--- config.mk ---
export PLATFORM = asap7
export DESIGN_NAME = apb_slave_regfile
export DESIGN_NICKNAME = d
export VERILOG_FILES = /design/src/rtl/apb_pkg.sv /design/src/rtl/apb_slv_decode.sv /design/src/rtl/apb_slave_regfile.sv
export SDC_FILE = /design/constraint.sdc
export NUM_CORES = 1
export LEC_CHECK = 0
export BUFFER_PORTS_ARGS = -buffer_cell BUFx4_ASAP7_75t_R
export CORE_UTILIZATION = 30
export CORNER = WC
export CTS_BUF_LIST = BUFx4_ASAP7_75t_R BUFx8_ASAP7_75t_R
export CTS_CLUSTER_SIZE = 12
export DETAILED_ROUTE_END_ITERATION = 8
export PLACE_DENSITY_LB_ADDON = 0.15
export SLEW_MARGIN = 20
export SYNTH_ARGS = -nofsm -noshare
export SYNTH_HDL_FRONTEND = slang
export SYNTH_SLANG_ARGS = --single-unit
export TNS_END_PERCENT = 1
--- constraint.sdc ---
# times in ps, capacitances in fF
create_clock -name apb_pclk -period 1180 [get_ports apb_pclk]
set_input_delay 59 -clock apb_pclk [delete_from_list [all_inputs] [get_ports apb_pclk]]
set_output_delay 59 -clock apb_pclk [all_outputs]
set_load 1 [all_outputs]
--- src/rtl/apb_pkg.sv ---
// Shared types and constants for the APB register-file responder.
package apb_pkg;

    typedef enum logic [1:0] {
        IDLE  = 2'd0,
        WAIT  = 2'd1,
        READY = 2'd2
    } apb_slv_state_t;

    localparam int APB_WAIT_CNT_W = 4;

endpackage

--- src/rtl/apb_slv_decode.sv ---
// Address window decode: maps a byte address to a register hit and word index.
module apb_slv_decode
    import apb_pkg::*;
#(
    parameter int                        APB_ADDR_WIDTH = 32,
    parameter int                        NUM_REGS       = 16,
    parameter logic [APB_ADDR_WIDTH-1:0] BASE_ADDR      = APB_ADDR_WIDTH'(32'h0000_0060),
    parameter int                        IDX_W          = $clog2(NUM_REGS)
) (
    input  logic [APB_ADDR_WIDTH-1:0] apb_paddr,
    output logic                      hit,
    output logic [IDX_W-1:0]          idx
);

    // One extra bit so the window span never wraps for small address widths.
    localparam logic [APB_ADDR_WIDTH:0] SPAN = (APB_ADDR_WIDTH+1)'(NUM_REGS * 4);

    logic [APB_ADDR_WIDTH-1:0] off;

    always_comb begin
        off = apb_paddr - BASE_ADDR;
        hit = ({1'b0, off} < SPAN);
        idx = off[2 +: IDX_W];
    end

endmodule

--- src/rtl/apb_slave_regfile.sv ---
// APB responder with a bank of read/write registers and optional wait states.
// Wait-state insertion is built only when APB_SLV_WAIT_EN is defined.
//
// state | meaning
// IDLE  | no transfer in progress, waiting for a setup cycle
// WAIT  | counting down inserted wait states (APB_SLV_WAIT_EN only)
// READY | apb_pready high, transfer completes on psel & penable
module apb_slave_regfile
    import apb_pkg::*;
#(
    parameter int                        APB_ADDR_WIDTH = 32,
    parameter int                        APB_DATA_WIDTH = 32,
    parameter int                        NUM_REGS       = 16,
    parameter logic [APB_ADDR_WIDTH-1:0] BASE_ADDR      = APB_ADDR_WIDTH'(32'h0000_0060),
    parameter int                        WAIT_STATES    = 2
) (
    input  logic                      apb_pclk,
    input  logic                      apb_prstn,
    input  logic                      apb_psel,
    input  logic                      apb_penable,
    input  logic                      apb_pwrite,
    input  logic [APB_ADDR_WIDTH-1:0] apb_paddr,
    input  logic [APB_DATA_WIDTH-1:0] apb_wdata,
    output logic                      apb_pready,
    output logic [APB_DATA_WIDTH-1:0] apb_prdata
);

    localparam int IDX_W = $clog2(NUM_REGS);

    if (NUM_REGS < 2 || NUM_REGS > 256 || (NUM_REGS & (NUM_REGS - 1)) != 0) begin : g_bad_num_regs
        $error("NUM_REGS must be a power of two in 2..256");
    end
    if (WAIT_STATES < 0 || WAIT_STATES > 15) begin : g_bad_wait_states
        $error("WAIT_STATES must be in 0..15");
    end

    apb_slv_state_t            state;
    apb_slv_state_t            state_d;
    logic                      hit;
    logic [IDX_W-1:0]          idx;
    logic                      wr_en;
    logic                      ready_d;
    logic [APB_DATA_WIDTH-1:0] prdata_d;
    logic [APB_DATA_WIDTH-1:0] regs [NUM_REGS];

`ifdef APB_SLV_WAIT_EN
    localparam logic [APB_WAIT_CNT_W-1:0] WAIT_INIT = APB_WAIT_CNT_W'(WAIT_STATES);
    logic [APB_WAIT_CNT_W-1:0] cnt;
    logic [APB_WAIT_CNT_W-1:0] cnt_d;
`endif

    apb_slv_decode #(
        .APB_ADDR_WIDTH (APB_ADDR_WIDTH),
        .NUM_REGS       (NUM_REGS),
        .BASE_ADDR      (BASE_ADDR),
        .IDX_W          (IDX_W)
    ) u_decode (
        .apb_paddr (apb_paddr),
        .hit       (hit),
        .idx       (idx)
    );

    always_ff @(posedge apb_pclk or negedge apb_prstn) begin
        if (!apb_prstn) begin
            state <= IDLE;
`ifdef APB_SLV_WAIT_EN
            cnt   <= '0;
`endif
        end else begin
            state <= state_d;
`ifdef APB_SLV_WAIT_EN
            cnt   <= cnt_d;
`endif
        end
    end

    // Dropping psel is a master abort from any state; a stray setup in WAIT/READY is ignored.
    always_comb begin
        state_d = state;
`ifdef APB_SLV_WAIT_EN
        cnt_d   = cnt;
`endif
        if (!apb_psel) begin
            state_d = IDLE;
        end else begin
            case (state)
                IDLE: begin
                    if (!apb_penable) begin
`ifdef APB_SLV_WAIT_EN
                        cnt_d   = WAIT_INIT;
                        state_d = (WAIT_INIT == '0) ? READY : WAIT;
`else
                        state_d = READY;
`endif
                    end
                end
`ifdef APB_SLV_WAIT_EN
                WAIT: begin
                    cnt_d = cnt - 1'b1;
                    if (cnt == APB_WAIT_CNT_W'(1)) begin
                        state_d = READY;
                    end
                end
`endif
                READY: begin
                    if (apb_penable) begin
                        state_d = IDLE;
                    end
                end
                default: state_d = IDLE;
            endcase
        end
    end

    // Read data is captured only on entry to READY and cleared whenever READY is left.
    always_comb begin
        wr_en    = (state == READY) && apb_psel && apb_penable && apb_pwrite && hit;
        ready_d  = (state_d == READY);
        prdata_d = apb_prdata;
        if (state_d != READY) begin
            prdata_d = '0;
        end else if (state != READY) begin
            prdata_d = (!apb_pwrite && hit) ? regs[idx] : '0;
        end
    end

    always_ff @(posedge apb_pclk or negedge apb_prstn) begin
        if (!apb_prstn) begin
            apb_pready <= 1'b0;
            apb_prdata <= '0;
            for (int i = 0; i < NUM_REGS; i++) begin
                regs[i] <= '0;
            end
        end else begin
            apb_pready <= ready_d;
            apb_prdata <= prdata_d;
            if (wr_en) begin
                regs[idx] <= apb_wdata;
            end
        end
    end

endmodule

### Word level (Yosys, flattened, before mapping)

Index checks and enable logic that the tools add are counted.

* register bits after elaboration: 547
* output and inout port bits: 33
* logic and storage cells: 50

* add/sub/neg operators: 1
* $lt $le $gt $ge: 3
* equality and inequality tests: 4
* muxes and demuxes: 13
* bitwise operators: 1
* reductions and logical operators: 9

Operator list (count)
* 512-bit bitwise mux: 1
* 32-bit 2-to-1 mux: 6
* 32-bit binary-select mux with 4-bit select: 1
* 32-bit demux with 4-bit select: 1
* 32-bit by 7-bit < comparator with 1-bit output, second input constant: 1
* 32-bit by 7-bit subtractor with 32-bit output, second input constant: 1
* 1-bit logical AND: 6
* 2-bit 2-to-1 mux: 3
* 5-bit greater-or-equal comparator, second input constant: 1
* 5-bit by 1-bit < comparator with 1-bit output, second input constant: 1
* 4-bit NOT with 5-bit output: 1
* 2-bit == test, second input constant: 2
* 2-bit inequality test, second input constant: 2
* 2-bit one-hot mux with 2 select lines: 1
* 2-bit logical NOT: 1
* 2-bit nonzero test: 1
* 1-bit logical NOT: 1

### Depth between registers and ports, before layout

Gate-level depths: netlist of the first run.

* word-level depth: 8
* depth in mapped cells: 13

### Cells and area by module

Synthesis of the first run repeated with hierarchy kept, for this count alone.

* cells, all modules: 2887
* area, all modules: 412.206 µm²

By module, submodules not included
* apb_slave_regfile: instances 1, cells each 2859, area each 409.129 µm², sequential area each 206.599 µm²
* apb_slv_decode: instances 1, cells each 28, area each 3.076 µm², sequential area each 0.000 µm²

### Worst setup path after synthesis of the first run

No wires, ideal clock.

* path kind: input to register
* start point: input port apb_paddr[5]
* end point: register apb_prdata[0]
* library setup time: 40.6 ps
* arrival: 586.6 ps
* data required time: 1139.4 ps
* setup slack: 552.8 ps
* stages: 13
* path buffers: 6
* path through: BUFx6f -> AO21x1 -> BUFx6f -> OR2x2 -> AO21x1 -> OR5x1 -> BUFx3 -> BUFx3 -> OR5x1 -> OR4x1 -> BUFx6f -> BUFx12f -> OAI22x1

* word-level cells in the longest chain between the ends: 8
* elaborated cells on any way between the ends: 10
* classes of those cells: add/sub: 1; order compare: 1; mux: 6; bitwise: 1; reduce/logical: 1

Ends and longest elaborated chain
* start: declaration: line apb_slave_regfile.sv:22 `input logic [APB_ADDR_WIDTH-1:0] apb_paddr,`
* 32-bit by 7-bit subtractor with 32-bit output *: line apb_slv_decode.sv:21 `off = apb_paddr - BASE_ADDR;`
* parallel branches: the longest is 4 deep, another holds 32-bit by 7-bit < comparator with 1-bit output
* 32-bit 2-to-1 mux *: line apb_slave_regfile.sv:123 `prdata_d = (!apb_pwrite && hit) ? regs[idx] : '0;`
* 32-bit 2-to-1 mux *: line apb_slave_regfile.sv:122 `end else if (state != READY) begin`
* 32-bit 2-to-1 mux *: line apb_slave_regfile.sv:120 `if (state_d != READY) begin`
* end signal: assignment: line apb_slave_regfile.sv:136 `apb_prdata <= prdata_d;`
* end: declaration: line apb_slave_regfile.sv:25 `output logic [APB_DATA_WIDTH-1:0] apb_prdata`

Mark *: on every way between the ends. The select of a mux whose other input is x is not followed.
A chain may end at the register's enable or synchronous reset.

### Final worst setup path of the first run

* start point: input port apb_paddr[5]
* end point: register regs[321] (netlist bit)

* word-level cells in the longest chain between the ends: 7
* elaborated cells on any way between the ends: 10
* classes of those cells: add/sub: 1; order compare: 3; mux: 3; bitwise: 1; reduce/logical: 2

Ends and longest elaborated chain
* 32-bit by 7-bit subtractor with 32-bit output *: line apb_slv_decode.sv:21
* 4-bit NOT with 5-bit output (implied by the code): line apb_slave_regfile.sv:138 `regs[idx] <= apb_wdata;`
* 5-bit greater-or-equal comparator (implied by the code) or 5-bit by 1-bit < comparator with 1-bit output (tied branches): line apb_slave_regfile.sv:138
* 1-bit logical AND (implied by the code): line apb_slave_regfile.sv:138
* 32-bit 2-to-1 mux (implied by the code): line apb_slave_regfile.sv:138
* 32-bit demux with 4-bit select: line apb_slave_regfile.sv:138
* 512-bit bitwise mux: line apb_slave_regfile.sv:138
* end signal: indexed assignment: line apb_slave_regfile.sv:138
* end: declaration: line apb_slave_regfile.sv:44 `logic [APB_DATA_WIDTH-1:0] regs [NUM_REGS];`

Every way passes the cells marked *; elsewhere a longest branch is shown, timed or not.

==> metrics.md, run 1 <==
| Metric | Value |
|---|---|
| Worst setup margin | `approximately 320 ps` |
| Die ar. | `about 1600 µm²` |
| M4 wire len | `between 1000 and 1500 µm` |
| CP Max Fanout | `45` |
| Mean post-synth cell area | `0.143 µm²` |
| Multi-input logic area | `194 µm²` |
| GR peak layer | `M2` |
| Final setup vio count | `0` |
| Post-DP HPWL | `7560 µm` |
| Commonest non-fill, non-tap cells in the layout | `DFFASRHQNx1 (545), TIEHIx1 (545), OA21x2 (512)` |
| CTS Buffer Depth | `3` |
| Post-synthesis xor/xnor area fraction | `0.0761%` |
| Register area | `between 200 and 250 µm²` |
| CP Launch Type | `input pin` |
| Buffers added on ports | `99` |
| M3 track demand over resource | `around a fifth` |
| Post-CTS setup buffer count | `0` |
| H-tree Lvls | `3` |
| Crit path required time | `1279 ps` |
| Main combinational cell family by area after synthesis | `compound AO/OA/AOI/OAI gates` |
| Period minus WS final | `858 ps` |
| Syn Inst Count | `roughly 3.1k` |
| Worst hold path startpoint | `apb_wdata[16]` |
| Compound-cell area share of the yosys netlist | `between 30% and 40%` |
| Iteration-0 DRC Markers | `796` |
| Worst-Margin Slew | `251 ps` |
| Area Growth Syn to Fin | `11.8%` |
| Worst r2r dst | `regs[260]` |
| Area contributors post-synth | `DFFASRHQNx1 (47%), OA21x2 (12%), OA211x2 (6.8%)` |
| Reg2reg setup slack | `about 450 ps` |
| FP Rows | `roughly 140` |
| Post-route ant nets | `0` |
| Synth top area share | `46.9%` |
| CTS sink count | `545` |
| Hold depth | `3` |
| Routed vias | `33.2k` |
| Reg2reg start | `apb_pready` |
| Relative slew slack | `21.5%` |
| Residual DRC | `0` |
| CP endpoint kind | `flop` |
| Die Y-Extent | `40.3 µm` |
| M2 usage | `25.6%` |
| Reg clk slew, reported paths | `22 ps` |
| Tot Pwr | `between 0.7 and 0.8 mW` |
| Sequential-to-total area share from yosys stat | `46.9%` |
| Worst EP arrival | `958 ps` |
| Synthesized area | `between 400 and 500 µm²` |
| Vias per Instance | `8.27` |
| Unique masters post-synth | `27` |
| N_diodes | `0` |
| Inserted Clock Buffers | `73` |
| I/O Pins | `102` |
| Synthesized flop and latch total | `545` |
| Fillers | `between 7k and 8k` |
| Initial Util | `a little under a third` |
| Worst R2R Path Depth | `6` |
| Synth warn | `1` |
| Final Util | `33.8%` |
| Worst-case vdd ir drop | `between 1 and 1.5 mV` |
| Simple-Gate Fraction of Synth Area | `between 10% and 20%` |
| Total track usage | `9.85%` |
| GRT M4 Usage | `2.02%` |
| Hold Path Sink | `regs[112]` |
| M3 wire len | `6370 µm` |
| Largest net degree at the start of global routing | `87` |
| Min-delay worst type | `input pin to flop` |
| CTS tree | `done` |
| Kind of critical path | `input pin to flop` |
| Achievable frequency | `between 1 and 1.5 GHz` |
| M2 WL | `5840 µm` |
| Fin nets | `3691` |
| Clock Tree Root | `BUFx8` |
| Vias in the first global route | `between 20k and 30k` |
| Leading area contributor after synthesis | `DFFASRHQNx1` |
| First-pass GRT wire length | `roughly 19000 µm` |
| Fin. max-slew vios | `0` |
| Static leakage | `5340 nW` |
| Routability cong. | `0.546` |
| Clock latency on the worst-skew pair | `135 ps` |
| Synthesized-area fraction occupied by adder cells | `0%` |
| TritonRoute pass-1 iters | `4` |
| Max-cap viol count | `0` |
| TNS Setup | `0 ps` |
| Hold Vio Cnt, Final | `0` |
| Power Density | `approximately 1600 nW/µm²` |
| Die extent in x | `between 40 and 50 µm` |
| WL/cell | `3.36 µm` |
| RSZ-0062 raised after global routing | `false` |
| Status | `complete, no violations` |
| Layout cell share with drive strength beyond 1 | `between 30% and 40%` |
| Grt total ovfl | `0` |
| Aggregate routed wire length | `13500 µm` |
| Worst Skew | `9.16 ps` |
| Final period utilization | `72.7%` |
| Placeable Area | `1460 µm²` |
| Post-Place Setup Slack | `234 ps` |
power by group:
| part | switching [mW] | internal, mW | total (mW) | leakage (nW) |
|---|---|---|---|---|
| logic | 0.0557 | 0.0293 | 0.0886 | 3660 |
| registers | 0.0000319 | 0.296 | 0.297 | 1310 |
| clock network | 0.162 | 0.245 | 0.407 | 362 |
| total | 0.218 | 0.570 | 0.793 | 5340 |
synth_stat cells:
library cell	n
AND2x2	4
AND3x1	64
AND4x1	8
AND5x1	4
AO21x1	260
AOI21x1	8
BUFx12f	3
BUFx2	228
BUFx3	74
BUFx6f	15
DFFASRHQNx1	545
INVx1	303
NAND2x1	263
NOR2x1	36
NOR3x1	13
OA211x2	256
OA21x2	512
OA31x2	2
OAI21x1	250
OAI22x1	32
OR2x2	16
OR3x1	146
OR4x1	32
OR5x1	10
TIEHIx1	1
XNOR2x1	1
XNOR2x2	1
critical path, cell delays in order:
cell,delay [ps]
BUFx4,72
AO21x1,85
OR4x1,98
OA21x2,50
OR3x1,43
OR4x2,141
BUFx5,117
BUFx5,120
OAI21x1,41
OA21x2,40
sequential cells by signal, summed over array words and instances (netlist names):
register    cells
regs          512
apb_prdata     32
apb_pready      1
layer usage:
metal,share of wire (%),vias to the layer above
M1,-,11200
M2,43,20100
M3,47,1784
M4,7.8,187
M5,1.8,0
M6,0,0
M7,0,-
cell type report:
cell class | count | area share [%]
Clock inverter | 2 | 0.0296
Tie cell | 545 | 4.84
Sequential cell | 545 | 42.0
Timing Repair Buffer | 236 | 4.95
Multi-Input combinational cell | 1918 | 39.5
Tap cell | 353 | 2.09
Clock buffer | 120 | 3.94
Inverter | 303 | 2.71
worst max-delay path by stage:
stage | startpoint | endpoint | slack, ps | cells past startpoint
final | apb_paddr[5] | regs[321] | 322 | 10
after global routing | apb_paddr[5] | regs[202] | 350 | 10
after CTS | apb_paddr[5] | regs[487] | 380 | 10
after detailed placement | apb_paddr[5] | regs[75] | 234 | 10
after global placement | apb_paddr[5] | regs[194] | 232 | 10
after floorplan | apb_paddr[5] | apb_prdata[0] | 553 | 13
per-stage QoR:
stage,hold slack (ps),cell area (µm²),std cells
floorplan,30.8,464,3631
global placement,74.0,467,3843
detailed placement,72.4,468,3849
CTS,4.88,490,4010
global route,3.40,492,4022
finish,18.9,492,4022
repair_timing:
action / 4_1_cts / 5_1_grt
hold endpoints to repair: 571 / 6
hold buffers: 39 / 1
setup endpoints to repair: 0 / 0
kinds of logic (layout without fill, tap and decap cells):
family                 count (synthesis)  in the layout
AO/OA/AOI/OAI                       1320           1320
XOR/XNOR                               2              2
buffers and inverters                623            661
flip-flops                           545            545
other                                  1            545
AND/OR/NAND/NOR                      596            596
Power figures use the tool's default switching activity.
==> inputs of run 2 (changes only) <==
- clock period: 1180 -> 900 ps (I/O delays scaled with it)
==> run 2 against run 1 <==
Against the previous run:
- hold slack lost 6.2 ps
- register-to-register slack got worse by 170 ps
- utilization grew 0.16 points
- highest routed layer unchanged
- clock-buffer cell count decreased by 3
- global-route usage rose by 0.16 points
- clock skew is 0.62 ps lower
- design area grew 0.47%
- via count increased by 0.72%
- critical path depth is the same
- sequential cell count did not move
- non-clock buffer count rose by 44
==> metrics.md, run 2 (synthesized netlist as in run 1, its figures left out) <==
| Metric | Value |
|---|---|
| CTS sink count | `roughly 550` |
| Post-DP HPWL | `about 7600 µm` |
| CTS Buffer Depth | `3` |
| Placeable Area | `1460 µm²` |
| Post-route ant nets | `0` |
| Reg2reg start | `apb_pready` |
| M2 WL | `5760 µm` |
| Clock latency on the worst-skew pair | `135 ps` |
| Total track usage | `10.0%` |
| Inserted Clock Buffers | `73` |
| Worst-case vdd ir drop | `between 1 and 1.5 mV` |
| Crit-path max cell delay | `141 ps` |
| Routability cong. | `0.539` |
| Placed Cells | `3862` |
| Worst setup margin | `228 ps` |
| Die Y-Extent | `approximately 40 µm` |
| Layout cell share with drive strength beyond 1 | `32.2%` |
| Worst hold path startpoint | `apb_wdata[7]` |
| Die extent in x | `a little over 40 µm` |
| Post-Place Setup Slack | `105 ps` |
| Crit path max-delay family | `simple AND/OR/NAND/NOR gates` |
| N_diodes | `0` |
| Kind of critical path | `input pin to flop` |
| RSZ-0062 raised after global routing | `false` |
| M4 wire len | `about 1200 µm` |
| Fillers | `6930` |
| Hold Vio Cnt, Final | `0` |
| Reg2reg setup slack | `about 280 ps` |
| Vias per Instance | `8.24` |
| Worst path bufs/invs | `3` |
| Worst-Margin Slew | `245 ps` |
| Largest regs | `regs x512, apb_prdata x32, apb_pready x1` |
| M3 wire len | `~6600 µm` |
| Reg clk slew, reported paths | `23 ps` |
| Period minus WS final | `672 ps` |
| Area Growth Syn to Fin | `12.3%` |
| FP Rows | `141` |
| CP endpoint kind | `flop` |
| Grt total ovfl | `0` |
| Worst Skew | `8.54 ps` |
| Status | `complete, no violations` |
| Crit-path cells | `BUFx4, OR4x1, OR4x1, OA21x2, OR3x1, OR4x2, BUFx3, BUFx6f, OAI21x1, OA21x2` |
| Post-placement cell area | `469 µm²` |
| Hold depth | `3` |
| Aggregate routed wire length | `between 10000 and 15000 µm` |
| Relative slew slack | `roughly a quarter` |
| Fin. max-slew vios | `0` |
| Buffers added on ports | `between 90 and 100` |
| H-tree Lvls | `3` |
| Clock Tree Root | `BUFx8` |
| WL/cell | `3.39 µm` |
| Cell area after layout | `495 µm²` |
| Final Util | `33.9%` |
| TNS Setup | `0 ps` |
| Final period utilization | `between 70% and 80%` |
| Routed vias | `33.5k` |
| Initial Util | `30.2%` |
| Fin nets | `3735` |
| Largest register FFs | `512` |
| I/O Pins | `approximately 100` |
| CP Launch Type | `input pin` |
| TritonRoute pass-1 iters | `6` |
| Commonest non-fill, non-tap cells in the layout | `DFFASRHQNx1 (545), TIEHIx1 (545), OA21x2 (512)` |
| Worst R2R Path Depth | `8` |
| Min-delay worst type | `input pin to flop` |
| Worst r2r dst | `regs[448]` |
| Biggest register | `regs` |
| Die ar. | `around 1600 µm²` |
| Worst hold slack | `12.7 ps` |
| Max-cap viol count | `0` |
| Residual DRC | `0` |
| Tot Pwr | `1.02 mW` |
| Post-CTS setup buffer count | `0` |
| Power Density | `2060 nW/µm²` |
| Crit path required time | `~1000 ps` |
| Static leakage | `5380 nW` |
| Worst-path cell with the longest stage delay | `OR4x2` |
| Hold Path Sink | `regs[103]` |
| Vias in the first global route | `28.5k` |
| First-pass GRT wire length | `just under 20000 µm` |
| Achievable frequency | `1.49 GHz` |
| Iteration-0 DRC Markers | `693` |
| CP Max Fanout | `34` |
| Final setup vio count | `0` |
| Largest net degree at the start of global routing | `just under 80` |
| CTS tree | `done` |
| Final non-filler cell total | `between 4k and 5k` |
| Worst EP arrival | `772 ps` |
run 2: changes by cell type in the layout (fill, tap and decap cells not counted), sizes merged:
cell and delta:
INV +2, BUF +41
run 2: cell type report:
class	count	area (µm²)	share of cell area [%]
Clock buffer	117	18.2	3.68
Clock inverter	4	0.262	0.0530
Inverter	303	13.4	2.70
Multi-Input combinational cell	1918	194	39.3
Sequential cell	545	207	41.8
Tap cell	353	10.3	2.08
Tie cell	545	23.8	4.82
Timing Repair Buffer	280	27.7	5.61
run 2: what timing repair did:
item	CTS	global route
hold buffers	73	2
hold endpoints to repair	649	11
endpoints found under the setup margin	0	0
run 2: tightest hold or removal path, cell delays in order:
cell and delay (ps):
BUFx2 27, BUFx4 56, OA21x2 42
run 2: power by group:
| part | internal [mW] | switching, mW | total [mW] |
|---|---|---|---|
| sequential | 0.388 | 0.0000419 | 0.389 |
| combinational | 0.0396 | 0.0737 | 0.117 |
| clock | 0.300 | 0.210 | 0.511 |
| total | 0.727 | 0.284 | 1.02 |
run 2: layer usage:
layer | track usage [%] | vias to the layer above | part of all wire, %
M1 | - | 11200 | -
M2 | 25.3 | 20200 | 42
M3 | 20.0 | 1866 | 48
M4 | 2.29 | 176 | 8.6
M5 | 1.36 | 0 | 1.7
M6 | 0 | 0 | 0
M7 | 0 | - | 0
run 2: worst max path at each step:
stage               cells after the start  slack [ps]     startpoint            end
floorplan                              13         287   apb_paddr[5]  apb_prdata[0]
global placement                       10         103  apb_paddr[10]      regs[342]
detailed placement                     10         105  apb_paddr[10]       regs[86]
CTS                                    10         255  apb_paddr[10]      regs[342]
global route                           10         230  apb_paddr[10]      regs[334]
finish                                 10         228  apb_paddr[10]      regs[201]
